### config.mk
export PLATFORM = ihp-sg13g2
export DESIGN_NAME = instruction_fetch_aligner_flat
export DESIGN_NICKNAME = d
export VERILOG_FILES = /design/src/rtl/instruction_fetch_aligner_if.sv /design/src/rtl/instruction_fetch_aligner.sv /design/src/flat_wrapper.sv
export SDC_FILE = /design/constraint.sdc
export NUM_CORES = 1
export LEC_CHECK = 0
export ABC_AREA = 1
export BUFFER_PORTS_ARGS = -buffer_cell sg13g2_buf_2
export CAP_MARGIN = 25
export CORE_ASPECT_RATIO = 2
export CORE_MARGIN = 20
export CORE_UTILIZATION = 35
export DETAILED_ROUTE_END_ITERATION = 10
export PLACE_DENSITY = 0.58
export SLEW_MARGIN = 10
export SYNTH_ARGS = -nofsm -noshare
export SYNTH_HDL_FRONTEND = slang
export SYNTH_SLANG_ARGS = --single-unit
### constraint.sdc
create_clock -name clk -period 2.9 [get_ports clk]
set_input_delay 0.145 -clock clk [delete_from_list [all_inputs] [get_ports clk]]
set_output_delay 0.145 -clock clk [all_outputs]
set_load 0.01 [all_outputs]
### src/rtl/instruction_fetch_aligner_if.sv
`default_nettype none
// ============================================================================
//  Module      : instruction_fetch_aligner_if
//  Description : Memory-read, redirect and instruction-delivery signals of the
//                fetch aligner.
//  Revision    : 1.0  initial release
// ============================================================================
interface instruction_fetch_aligner_if;
    logic        memRequest;
    logic [31:0] memAddress;
    logic [31:0] memData;
    logic        memValid;
    logic        redirectValid;
    logic [31:0] redirectPc;
    logic        instructionValid;
    logic        instructionReady;
    logic [31:0] instruction;
    logic [31:0] instructionPc;
    logic        isCompressed;

    modport master (
        output memRequest, memAddress, instructionValid, instruction,
               instructionPc, isCompressed,
        input  memData, memValid, redirectValid, redirectPc, instructionReady
    );

    modport slave (
        input  memRequest, memAddress, instructionValid, instruction,
               instructionPc, isCompressed,
        output memData, memValid, redirectValid, redirectPc, instructionReady
    );
endinterface
`default_nettype wire

### src/rtl/instruction_fetch_aligner.sv
`default_nettype none
// ============================================================================
//  Module      : instruction_fetch_aligner
//  Description : Word fetch into a 4-halfword queue; presents 16/32-bit
//                instructions at halfword granularity with redirect support.
//  Revision    : 1.0  initial release
// ============================================================================
module instruction_fetch_aligner #(
    parameter logic [31:0] RESET_PC = 32'h0000_0000
) (
    input  wire logic                    clk,
    input  wire logic                    reset,
    instruction_fetch_aligner_if.master  bus
);

    logic [3:0][15:0] queue_q, queue_d;
    logic [2:0]       count_q, count_d;
    logic [31:0]      headPc_q, headPc_d;
    logic [31:0]      fetchAddr_q, fetchAddr_d;
    logic             outstanding_q, outstanding_d;
    logic             dropNext_q, dropNext_d;
    logic             skipLow_q, skipLow_d;

    logic             w_headCompressed;
    logic             w_instrValid;
    logic             w_issue;
    logic             w_accept;
    logic             w_respTake;
    logic [2:0]       w_pop;
    logic [2:0]       w_push;
    logic [2:0]       w_base;
    logic [3:0][15:0] w_shifted;
    logic             unused_pc_bit;

    assign unused_pc_bit    = bus.redirectPc[0];
    assign w_headCompressed = (queue_q[0][1:0] != 2'b11);
    assign w_instrValid     = !reset && (w_headCompressed ? (count_q >= 3'd1) : (count_q >= 3'd2));
    assign w_issue          = !outstanding_q && (count_q <= 3'd2) && !bus.redirectValid && !reset;
    assign w_accept         = w_instrValid && bus.instructionReady && !bus.redirectValid;
    // Only a response we are actually waiting for, and that is not stale, enters the queue.
    assign w_respTake       = bus.memValid && outstanding_q && !dropNext_q && !bus.redirectValid;

    assign w_pop     = w_accept ? (w_headCompressed ? 3'd1 : 3'd2) : 3'd0;
    assign w_push    = w_respTake ? (skipLow_q ? 3'd1 : 3'd2) : 3'd0;
    assign w_base    = count_q - w_pop;
    assign w_shifted = queue_q >> {w_pop, 4'b0000};

    always_comb begin
        queue_d       = w_shifted;
        count_d       = count_q - w_pop + w_push;
        headPc_d      = headPc_q + (w_accept ? {29'd0, w_pop, 1'b0} : 32'd0);
        fetchAddr_d   = w_issue ? fetchAddr_q + 32'd4 : fetchAddr_q;
        outstanding_d = outstanding_q;
        dropNext_d    = dropNext_q;
        skipLow_d     = skipLow_q;

        for (int i = 0; i < 4; i++) begin
            if (w_push != 3'd0 && 3'(i) == w_base)
                queue_d[i] = skipLow_q ? bus.memData[31:16] : bus.memData[15:0];
            else if (w_push == 3'd2 && 3'(i) == w_base + 3'd1)
                queue_d[i] = bus.memData[31:16];
        end

        if (bus.memValid && outstanding_q) begin
            outstanding_d = 1'b0;
            dropNext_d    = 1'b0;
        end
        if (w_respTake)
            skipLow_d = 1'b0;
        if (w_issue)
            outstanding_d = 1'b1;

        if (bus.redirectValid) begin
            count_d     = 3'd0;
            headPc_d    = {bus.redirectPc[31:1], 1'b0};
            fetchAddr_d = {bus.redirectPc[31:2], 2'b00};
            skipLow_d   = bus.redirectPc[1];
            dropNext_d  = outstanding_q && !bus.memValid;
        end
    end

    always_ff @(posedge clk) begin
        if (reset) begin
            queue_q       <= '0;
            count_q       <= 3'd0;
            headPc_q      <= RESET_PC;
            fetchAddr_q   <= {RESET_PC[31:2], 2'b00};
            outstanding_q <= 1'b0;
            dropNext_q    <= 1'b0;
            skipLow_q     <= RESET_PC[1];
        end else begin
            queue_q       <= queue_d;
            count_q       <= count_d;
            headPc_q      <= headPc_d;
            fetchAddr_q   <= fetchAddr_d;
            outstanding_q <= outstanding_d;
            dropNext_q    <= dropNext_d;
            skipLow_q     <= skipLow_d;
        end
    end

    assign bus.memRequest       = w_issue;
    assign bus.memAddress       = fetchAddr_q;
    assign bus.instructionValid = w_instrValid;
    assign bus.instruction      = !w_instrValid ? 32'd0 :
                                  w_headCompressed ? {16'h0000, queue_q[0]} : {queue_q[1], queue_q[0]};
    assign bus.isCompressed     = w_instrValid && w_headCompressed;
    assign bus.instructionPc    = headPc_q;

endmodule
`default_nettype wire

### src/flat_wrapper.sv
// flat-port wrapper written by rule: the top's interface ports become plain ports
module instruction_fetch_aligner_flat 
#(
    parameter logic [31:0] RESET_PC = 32'h0000_0000
)
  (clk, reset, bus_memRequest, bus_memAddress, bus_instructionValid, bus_instruction, bus_instructionPc, bus_isCompressed, bus_memData, bus_memValid, bus_redirectValid, bus_redirectPc, bus_instructionReady);
  instruction_fetch_aligner_if bus_i ();
  input  wire logic clk;
  input  wire logic reset;
  output wire logic [$bits(bus_i.memRequest)-1:0] bus_memRequest;
  output wire logic [$bits(bus_i.memAddress)-1:0] bus_memAddress;
  output wire logic [$bits(bus_i.instructionValid)-1:0] bus_instructionValid;
  output wire logic [$bits(bus_i.instruction)-1:0] bus_instruction;
  output wire logic [$bits(bus_i.instructionPc)-1:0] bus_instructionPc;
  output wire logic [$bits(bus_i.isCompressed)-1:0] bus_isCompressed;
  input wire logic [$bits(bus_i.memData)-1:0] bus_memData;
  input wire logic [$bits(bus_i.memValid)-1:0] bus_memValid;
  input wire logic [$bits(bus_i.redirectValid)-1:0] bus_redirectValid;
  input wire logic [$bits(bus_i.redirectPc)-1:0] bus_redirectPc;
  input wire logic [$bits(bus_i.instructionReady)-1:0] bus_instructionReady;
  assign bus_memRequest = bus_i.memRequest;
  assign bus_memAddress = bus_i.memAddress;
  assign bus_instructionValid = bus_i.instructionValid;
  assign bus_instruction = bus_i.instruction;
  assign bus_instructionPc = bus_i.instructionPc;
  assign bus_isCompressed = bus_i.isCompressed;
  assign bus_i.memData = bus_memData;
  assign bus_i.memValid = bus_memValid;
  assign bus_i.redirectValid = bus_redirectValid;
  assign bus_i.redirectPc = bus_redirectPc;
  assign bus_i.instructionReady = bus_instructionReady;
  instruction_fetch_aligner #(.RESET_PC(RESET_PC)) u_core (.clk(clk), .reset(reset), .bus(bus_i));
endmodule
==> qor.csv, run 1 <==
metric,value,unit
status,finished with violations,
violations,fanout limit,
grt-busiest-layer,Metal2,
pwr-share-comb,5.4,%
rsz0062_at_grt,false,
grt_pass1_wl,62800,um
grtUsagemetal2,26.7,%
syn_inst,1054,
grt_max_degree,17,
nFillCells,2493,
worstHoldStart,bus_redirectPc[25],
worstRegToRegCells,19,
power.share.clock,53.1,%
whs,40.2,ps
hp-class,input port to flop,
min_to,u_core.bus.instructionPc[25],
drv_slew,0,
totalPowerFinal,6.17,mW
rows,75,
dr.pass1.iters,5,
placed_area,17200,sq um
clk_path_buf_depth,3,
regToRegEndpoint,u_core.queue_q[6],
fin_crit,2640,ps
globalRouteOverflowTotal,0,
hold_path_depth,3,
drive_gt1_share,16.7,%
clk_latency,290,ps
timing.rr.start,u_core.queue_q[1],
finalCritPeriodShare,90.9,%
diodes,0,
grt_pass1_vias,8405,
start_util,35.7,%
gp_congestion,0.559,
cp_max_fo,8,
clkTransAtPathRegs,20,ps
synth_top_area_cell,dfrbpq_1,
drc_errors,0,
synth_area_leaders,"dfrbpq_1 (44%), a21oi_1 (7.1%), a22oi_1 (5.8%)",
synthMostInstantiatedCell,dfrbpq_1,
dp_hpwl,36000,um
setup_viol,0,
timing.max_cap.violations,0,
switching_share,17.5,%
grtUsagemetal3,12.1,%
antenna_found_initial,0,
yosysTopAreaCellShare,44.1,%
cts-root-buf,buf_16,
die_h,329,um
placed_cells,1382,
synth.distinct_cells,32,
cts_tree,built,
vdd_drop_max,6060,uV
io_buffer_count,163,
die_w,184,um
crit_path_start_kind,flop,
worstPathRequired,3050,ps
syn-cell-area,14600,sq um
h-tree-depth,5,
wl_per_cell,30.2,um
drv_fanout,1,
cts_made_buffers,49,
ant_nets,0,
power_density,316,nW/um^2
taps,0,
gr-usage-metal4,1.42,%
ys_seq_area_share,44.1,%
ios,168,
syn_to_final_growth,34.1,%
cts_sinks,131,
synth_common_cells,"dfrbpq_1 (131), inv_1 (117), a21oi_1 (114), nor2_1 (114), nand2_1 (99)",
internal_power,5.09,mW
finalNetCount,1507,
setup_tns,0,ps
clock.fmax,379,MHz
dominantRegCellSynth,dfrbpq_1,
hold_violations,0,
rrSetupSlack,260,ps
drt_iter0_markers,791,
p_leak,1440,nW
tightestPinTransition,482,ps
wirelength,43400,um
worstSetupPathType,flop to flop,
dieArea,60500,sq um
skew,10.2,ps
grt_usage,9.60,%
cp-end-kind,flop,
synth.avg_cell_area,13.8,sq um
cp.arrival,2790,ps
slew_headroom,80.8,%
post_drt_via_cell_ratio,6.16,
routed-via-count,8858,
seqPwrFrac,41.5,%
synth_warnings,1,
p_sw,1.08,mW
finalInstanceArea,19500,sq um
stdcell_count,1439,
ys_ff_latch,131,
coreArea,40800,sq um
[cells in the final DEF (no fill, tap or decap), drive strengths merged, types with 61 or more instances in the layout]
| cell | n |
|---|---|
| a22oi | 78 |
| a21oi | 115 |
| o21ai | 69 |
| nor2 | 116 |
| dfrbpq | 131 |
| nand2 | 106 |
| tiehi | 131 |
| buf | 326 |
| nand3 | 61 |
| inv | 123 |
[final cells by class]
type | count | area (sq um) | share of cell area, %
multi-input cells | 723 | 6880 | 35.2
clock buffers | 49 | 2220 | 11.4
flip-flops and latches | 131 | 6420 | 32.9
tie cells | 134 | 973 | 4.98
repair buffers | 279 | 2360 | 12.1
inverters | 120 | 662 | 3.39
clock inverters | 3 | 16.3 | 0.0836
[cells by family after synthesis]
kind of cell	share of synthesized area, %
AO/OA/AOI/OAI	23.3
XOR/XNOR	1.30
buffers and inverters	8.75
flip-flops	44.1
other	0.0997
AND/OR/NAND/NOR	22.4
[critical path: stages, from the launching register on]
cell,delay (ps)
dfrbpq_1,180
nand2_2,50
inv_2,40
o21ai_1,110
and2_1,170
inv_2,50
nor2_1,140
xnor2_1,150
inv_1,70
nor2_1,90
o21ai_1,90
inv_1,90
nor2_1,60
nand2_1,50
buf_1,160
inv_1,160
nor3_1,410
buf_4,250
a22oi_1,70
a21oi_1,90
[how the worst max path moves through the flow]
stage	start	to
2_1_floorplan	u_core.bus.memAddress[2]	u_core.bus.memAddress[31]
3_3_place_gp	reset	u_core.bus.instructionPc[29]
3_5_place_dp	reset	u_core.bus.instructionPc[29]
4_1_cts	u_core.queue_q[1]	u_core.bus.instructionPc[29]
5_1_grt	u_core.bus.memAddress[2]	u_core.bus.memAddress[30]
6_report	u_core.queue_q[1]	u_core.queue_q[6]
[per-stage QoR]
step                util, %  setup slack [ps]
global route           47.8              16.8
CTS                    47.7               188
finish                 47.8               263
detailed placement     42.1               141
floorplan                 -               586
global placement       42.1               192
[power groups by stage]
stage,clock (mW),sequential [mW],combinational [mW]
5_1_grt,3.41,2.57,0.369
3_3_place_gp,0,2.58,0.328
2_1_floorplan,0,2.58,0.163
6_report,3.27,2.56,0.332
4_1_cts,3.30,2.56,0.332
3_5_place_dp,0,2.58,0.329
[flip-flops by register name, summed over array words and instances (netlist names)]
register,flops
u_core.skipLow_q,1
u_core.outstanding_q,1
u_core.queue_q,64
u_core.bus.instructionPc,31
u_core.bus.memAddress,30
u_core.dropNext_q,1
u_core.count_q,3
[layer usage]
metal | wire length, um | share of wire (%)
Metal2 | 23000 | 53
Metal3 | 16000 | 37
Metal5 | 80 | 0.18
Metal4 | 4370 | 10
[what timing repair did]
item,in CTS,in global routing
hold endpoints to repair,2,0
gates resized for setup,0,2
hold buffers,2,0
setup buffers,0,3
endpoints found under the setup margin,0,9
Power figures use the tool's default switching activity.
==> run 2, diff against run 1 <==
--- a/config.mk
+++ b/config.mk
@@ -8,11 +8,11 @@
 export ABC_AREA = 1
 export BUFFER_PORTS_ARGS = -buffer_cell sg13g2_buf_2
 export CAP_MARGIN = 25
-export CORE_ASPECT_RATIO = 2
+export CORE_ASPECT_RATIO = 0.7
 export CORE_MARGIN = 20
-export CORE_UTILIZATION = 35
+export CORE_UTILIZATION = 57
 export DETAILED_ROUTE_END_ITERATION = 10
-export PLACE_DENSITY = 0.58
+export PLACE_DENSITY = 0.86
 export SLEW_MARGIN = 10
 export SYNTH_ARGS = -nofsm -noshare
 export SYNTH_HDL_FRONTEND = slang
==> qor.csv, run 2 (synthesized netlist as in run 1, its figures left out) <==
metric,value,unit,change
grt_usage,13.5,%,+3.9 points
final_common_cell,buf_2,,
rsz0062_at_grt,true,,
grtUsagemetal3,21.9,%,+9.7 points
layout_common_cells,"buf_2 (168), dfrbpq_1 (131), tiehi (131)",,
tightestPinTransition,425,ps,-56.5 ps
dieArea,40200,sq um,-34%
internal_power,4.29,mW,-16%
totalPowerFinal,5.25,mW,-15%
finalNetCount,1538,,+2.1%
cp_max_fo,7,,-1
power_density,273,nW/um^2,-14%
grtUsagemetal2,32.2,%,+5.5 points
setup_viol,1,,+1
diodes,0,,unchanged
ios,168,,unchanged
cts_made_buffers,49,,unchanged
drc_errors,0,,unchanged
violations,"fanout limit, setup timing",,
setup_tns,-23.9,ps,-23.9 ps
nFillCells,1019,,-59%
globalRouteOverflowTotal,0,,unchanged
finalCritPeriodShare,101,%,+9.9 points
status,finished with violations,,
io_buffer_count,163,,unchanged
gr-usage-metal4,1.27,%,-0.15 points
worstSetupPathType,input port to flop,,
switching_share,18.3,%,+0.85 points
drv_slew,0,,unchanged
die_w,231,um,+25%
drv_fanout,1,,unchanged
clk_latency,370,ps,+80 ps
cts-root-buf,buf_8,,
grt-busiest-layer,Metal2,,
skew,8.22,ps,-1.97 ps
p_leak,463,nW,-68%
antenna_found_initial,0,,unchanged
rows,34,,-55%
pwr-share-comb,6.6,%,+1.2 points
wl_per_cell,29.0,um,-3.9%
crit_path_start_kind,input port,,
die_h,174,um,-47%
syn_to_final_growth,32.1,%,
drive_gt1_share,16.9,%,+0.26 points
grt_pass1_vias,8853,,+5.3%
largest_register_ffs,64,,unchanged
cts_tree,built,,
finalWorstSetupSlack,-23.9,ps,-287 ps
final_util,78.6,%,+31 points
grt_pass1_wl,63400,um,+0.81%
cp-end-kind,flop,,
slew_headroom,83.1,%,+2.3 points
h-tree-depth,5,,unchanged
dp_hpwl,31200,um,-13%
p_sw,963,uW,-11%
dp_slack,-20.9,ps,-161 ps
seqPwrFrac,48.7,%,+7.2 points
start_util,59.5,%,+24 points
coreArea,24500,sq um,-40%
hold_violations,0,,unchanged
gp_congestion,0.538,,-3.7%
dr.pass1.iters,4,,-1
timing.max_cap.violations,0,,unchanged
vdd_drop_max,4810,uV,-21%
grt_max_degree,17,,unchanged
power.share.clock,44.7,%,-8.4 points
clkTransAtPathRegs,30,ps,about the same
fin_crit,2920,ps,+287 ps
ant_nets,0,,unchanged
worstPathRequired,3150,ps,+100 ps
post_drt_via_cell_ratio,6.32,,+2.6%
cp.arrival,3170,ps,+380 ps
routed-via-count,9287,,+4.8%
hp-class,input port to flop,,
clk_path_buf_depth,3,,unchanged
cts_sinks,131,,unchanged
clock.fmax,342,MHz,-9.8%
taps,0,,unchanged
wirelength,42600,um,-1.8%
drt_iter0_markers,687,,-13%
top_register,u_core.queue_q,,
## run 2: layout make-up
cell class	count	area, sq um	share of cell area [%]
sequential	131	6420	33.3
inverter	120	666	3.46
clock inverter	3	16.3	0.0848
tie	134	973	5.05
multi-input combinational	723	6880	35.7
clock buffer	49	1500	7.81
timing repair buffer	310	2800	14.5
## run 2: metal layers
layer   wire [um]  vias to the layer above
Metal1          -                     4460
Metal2      19700                     4189
Metal3      18900                      612
Metal4       3820                       26
Metal5        195                        -
## run 2: path summary, 6_finish.rpt
kind              cells past startpoint  slack (ps)                            to               start
hold / removal                        3           9  u_core.bus.instructionPc[30]  bus_redirectPc[30]
setup reg to reg                     21         -10  u_core.bus.instructionPc[25]   u_core.queue_q[1]
hold reg to reg                       2         300             u_core.queue_q[8]   u_core.queue_q[8]
setup / recovery                     23         -20  u_core.bus.instructionPc[25]               reset
## run 2: per-stage QoR
| step | instance area, sq um | hold WS, ps | std cells |
|---|---|---|---|
| 6_report | 19300 | 8.57 | 1470 |
| 5_1_grt | 19300 | 6.47 | 1470 |
| 4_1_cts | 19000 | 0.139 | 1447 |
| 3_5_place_dp | 17100 | 299 | 1369 |
| 3_3_place_gp | 17100 | 294 | 1369 |
| 2_1_floorplan | 15500 | 244 | 1186 |
## run 2: worst max-delay path: stages
cell and delay (ps):
dlygate4sd3_1 360, buf_4 100, inv_1 70, nand2_2 60, nor2b_1 80, and2_2 150, o21ai_1 140, nor3_2 150
nand2_2 100, nor2_2 90, nand3_1 170, nor2_2 120, nand2_2 90, nor3_2 150, nand4_1 140, buf_2 120
nor3_2 170, nand3_1 210, nor3_2 210, buf_1 120, nand3_1 80, nand3_1 70, nand2_1 50
## run 2: power by group through the flow
| stage | clock network, mW | registers [mW] | logic, mW |
|---|---|---|---|
| global placement | 0 | 2.57 | 0.305 |
| finish | 2.35 | 2.56 | 0.348 |
| detailed placement | 0 | 2.58 | 0.311 |
| global route | 2.42 | 2.56 | 0.381 |
| CTS | 2.32 | 2.56 | 0.335 |
| floorplan | 0 | 2.58 | 0.163 |
## run 2: what timing repair did
item                                   4_1_cts  5_1_grt
setup endpoints to repair                    1       52
setup buffers                                1       23
resized for setup                            0       10
pin swaps                                    1       11
endpoints found under the hold margin       27        0
hold buffers                                25        0
cloned                                       0        0
==> run 3, diff against run 2 <==
--- a/config.mk
+++ b/config.mk
@@ -13,6 +13,7 @@
 export CORE_UTILIZATION = 57
 export DETAILED_ROUTE_END_ITERATION = 10
 export PLACE_DENSITY = 0.86
+export REMOVE_ABC_BUFFERS = 1
 export SLEW_MARGIN = 10
 export SYNTH_ARGS = -nofsm -noshare
 export SYNTH_HDL_FRONTEND = slang
==> qor.csv, run 3 (synthesized netlist as in run 1, its figures left out) <==
metric,value,unit,change
switching_share,17.7,%,-0.58 points
cp-end-kind,flop,,
cpPeakStageDelay,180,ps,-180 ps
dieArea,40200,sq um,unchanged
globalRouteOverflowTotal,0,,unchanged
path_depth,25,,+8.7%
clk_path_buf_depth,3,,unchanged
wl_per_cell,26.6,um,-8.1%
start_util,59.5,%,unchanged
worstSetupPathType,flop to flop,,
crit_path_end,u_core.bus.instructionPc[16],,
dr.pass1.iters,5,,+1
internal_power,4.30,mW,about the same
die_h,174,um,unchanged
syn_to_final_growth,33.0,%,
register_area,6420,sq um,unchanged
cts_sinks,131,,unchanged
slew_headroom,81.9,%,-1.1 points
worstPathRequired,3130,ps,-20 ps
power.share.clock,44.5,%,-0.2 points
vdd_drop_max,6220,uV,+29%
top_register,u_core.queue_q,,
regToRegEndpoint,u_core.bus.instructionPc[16],,
p_leak,451,nW,-2.6%
drv_fanout,1,,unchanged
pwr-share-comb,6.5,%,about the same
wirelength,39400,um,-7.5%
crit_family,simple AND/OR/NAND/NOR gates,,
cpMostUsedCell,buf_1,,
timing.rr.start,u_core.queue_q[1],,
grt_pass1_wl,60100,um,-5.1%
die_w,231,um,unchanged
layout_common_cells,"buf_2 (167), dfrbpq_1 (131), tiehi (131)",,
cts_made_buffers,49,,unchanged
grt_max_degree,17,,unchanged
rrSetupSlack,120,ps,+130 ps
placed_cells,1378,,+0.66%
seqPwrFrac,49.0,%,+0.3 points
dr_wl_metal3,17500,um,-7.5%
placed_area,17200,sq um,+0.39%
diodes,0,,unchanged
ant_nets,0,,unchanged
setup_viol,0,,-1
whs,17.3,ps,+8.75 ps
taps,0,,unchanged
rsz0062_at_grt,true,,
metal4_wirelength,2700,um,-29%
post_drt_via_cell_ratio,6.07,,-3.9%
power_density,270,nW/um^2,-1.3%
grt_pass1_vias,8739,,-1.3%
coreArea,24500,sq um,unchanged
skew,11.1,ps,+2.88 ps
cp.arrival,3010,ps,-160 ps
clock.fmax,359,MHz,+5.0%
cp.buffers_inverters,10,,+5
routed-via-count,8984,,-3.3%
grt_usage,12.6,%,-0.88 points
nFillCells,1038,,+1.9%
finalInstanceArea,19400,sq um,+0.65%
drive_gt1_share,16.6,%,-0.38 points
crit_path_start_kind,flop,,
startpoint,u_core.queue_q[1],,
clk_latency,370,ps,about the same
h-tree-depth,5,,unchanged
hold_violations,0,,unchanged
rows,34,,unchanged
cts-root-buf,buf_8,,
io_buffer_count,163,,unchanged
finalCritPeriodShare,96.0,%,-4.8 points
finalNetCount,1548,,+0.65%
hp-class,input port to flop,,
multi_input_area,6880,sq um,about the same
worstRegToRegCells,25,,+19%
final_common_cell,buf_2,,
gp_congestion,0.537,,-0.15%
cts_tree,built,,
drc_errors,0,,unchanged
cp_slowest_cell,dfrbpq_1,,
wl_metal2,19200,um,-2.6%
ios,168,,unchanged
fin_crit,2780,ps,-140 ps
violations,fanout limit,,
cp_max_fo,5,,-2
drv_slew,0,,unchanged
largest_register_ffs,64,,unchanged
drt_iter0_markers,889,,+29%
status,finished with violations,,
antenna_found_initial,0,,unchanged
tightestPinTransition,453,ps,+28.0 ps
stdcell_count,1480,,+0.68%
dp_hpwl,29600,um,-5.3%
clkTransAtPathRegs,20,ps,about the same
timing.max_cap.violations,0,,unchanged
p_sw,927,uW,-3.8%
run 3: changes by cell type in the layout (fill, tap and decap cells not counted), sizes merged:
cell	before	now
buf	334	338
dlygate4sd3	25	31
run 3: through the flow:
step | utilization (%) | setup slack, ps | TNS (ps) | power [mW]
after global placement | 70.1 | 199 | 0 | 2.87
final | 79.1 | 116 | 0 | 5.22
after CTS | 78.4 | 77.7 | 0 | 5.21
after floorplan | - | -1470 | -79220 | 2.72
after global routing | 79.1 | -103 | -199 | 5.34
after detailed placement | 70.1 | -15.4 | -15.4 | 2.88
run 3: routing by layer:
metal   GRT usage [%]  share of wire (%)
Metal2           30.9                 49
Metal3           20.2                 44
Metal4          0.663                6.8
Metal5              0               0.13
run 3: worst min-delay path by stage:
stage / start / end / slack (ps) / depth (start not counted)
floorplan: reset / u_core.bus.memAddress[31] / 190 / 1
global placement: u_core.queue_q[2] / u_core.queue_q[2] / 300 / 2
detailed placement: u_core.queue_q[2] / u_core.queue_q[2] / 300 / 2
CTS: bus_memValid / u_core.outstanding_q / 2 / 4
global route: bus_memData[26] / u_core.queue_q[42] / 2 / 3
finish: bus_memData[22] / u_core.queue_q[38] / 20 / 3
run 3: final cells by class:
type                    instances  share of cell area, %
flip-flops and latches        131                   33.1
clock buffers                  49                   7.76
repair buffers                320                   15.1
tie cells                     134                   5.02
inverters                     120                   3.42
clock inverters                 3                 0.0843
multi-input cells             723                   35.5
run 3: timing repair:
item                                    CTS  global route
endpoints found under the setup margin    1            25
hold endpoints to repair                 32             0
gates resized for setup                   0             4
hold buffers                             31             0
setup buffers                             1            18
pin swaps                                 1             4
run 3: power groups by stage:
stage               registers [mW]  logic (mW)  clock network (mW)
finish                        2.56       0.342                2.32
global route                  2.56       0.377                2.40
detailed placement            2.58       0.305                   0
floorplan                     2.58       0.139                   0
CTS                           2.56       0.333                2.32
global placement              2.57       0.299                   0
run 3: tightest hold or removal path, delay by kind of cell:
family / cells / cell delay [ps]
AO/OA/AOI/OAI: 2 / 120
buffers and inverters: 1 / 80
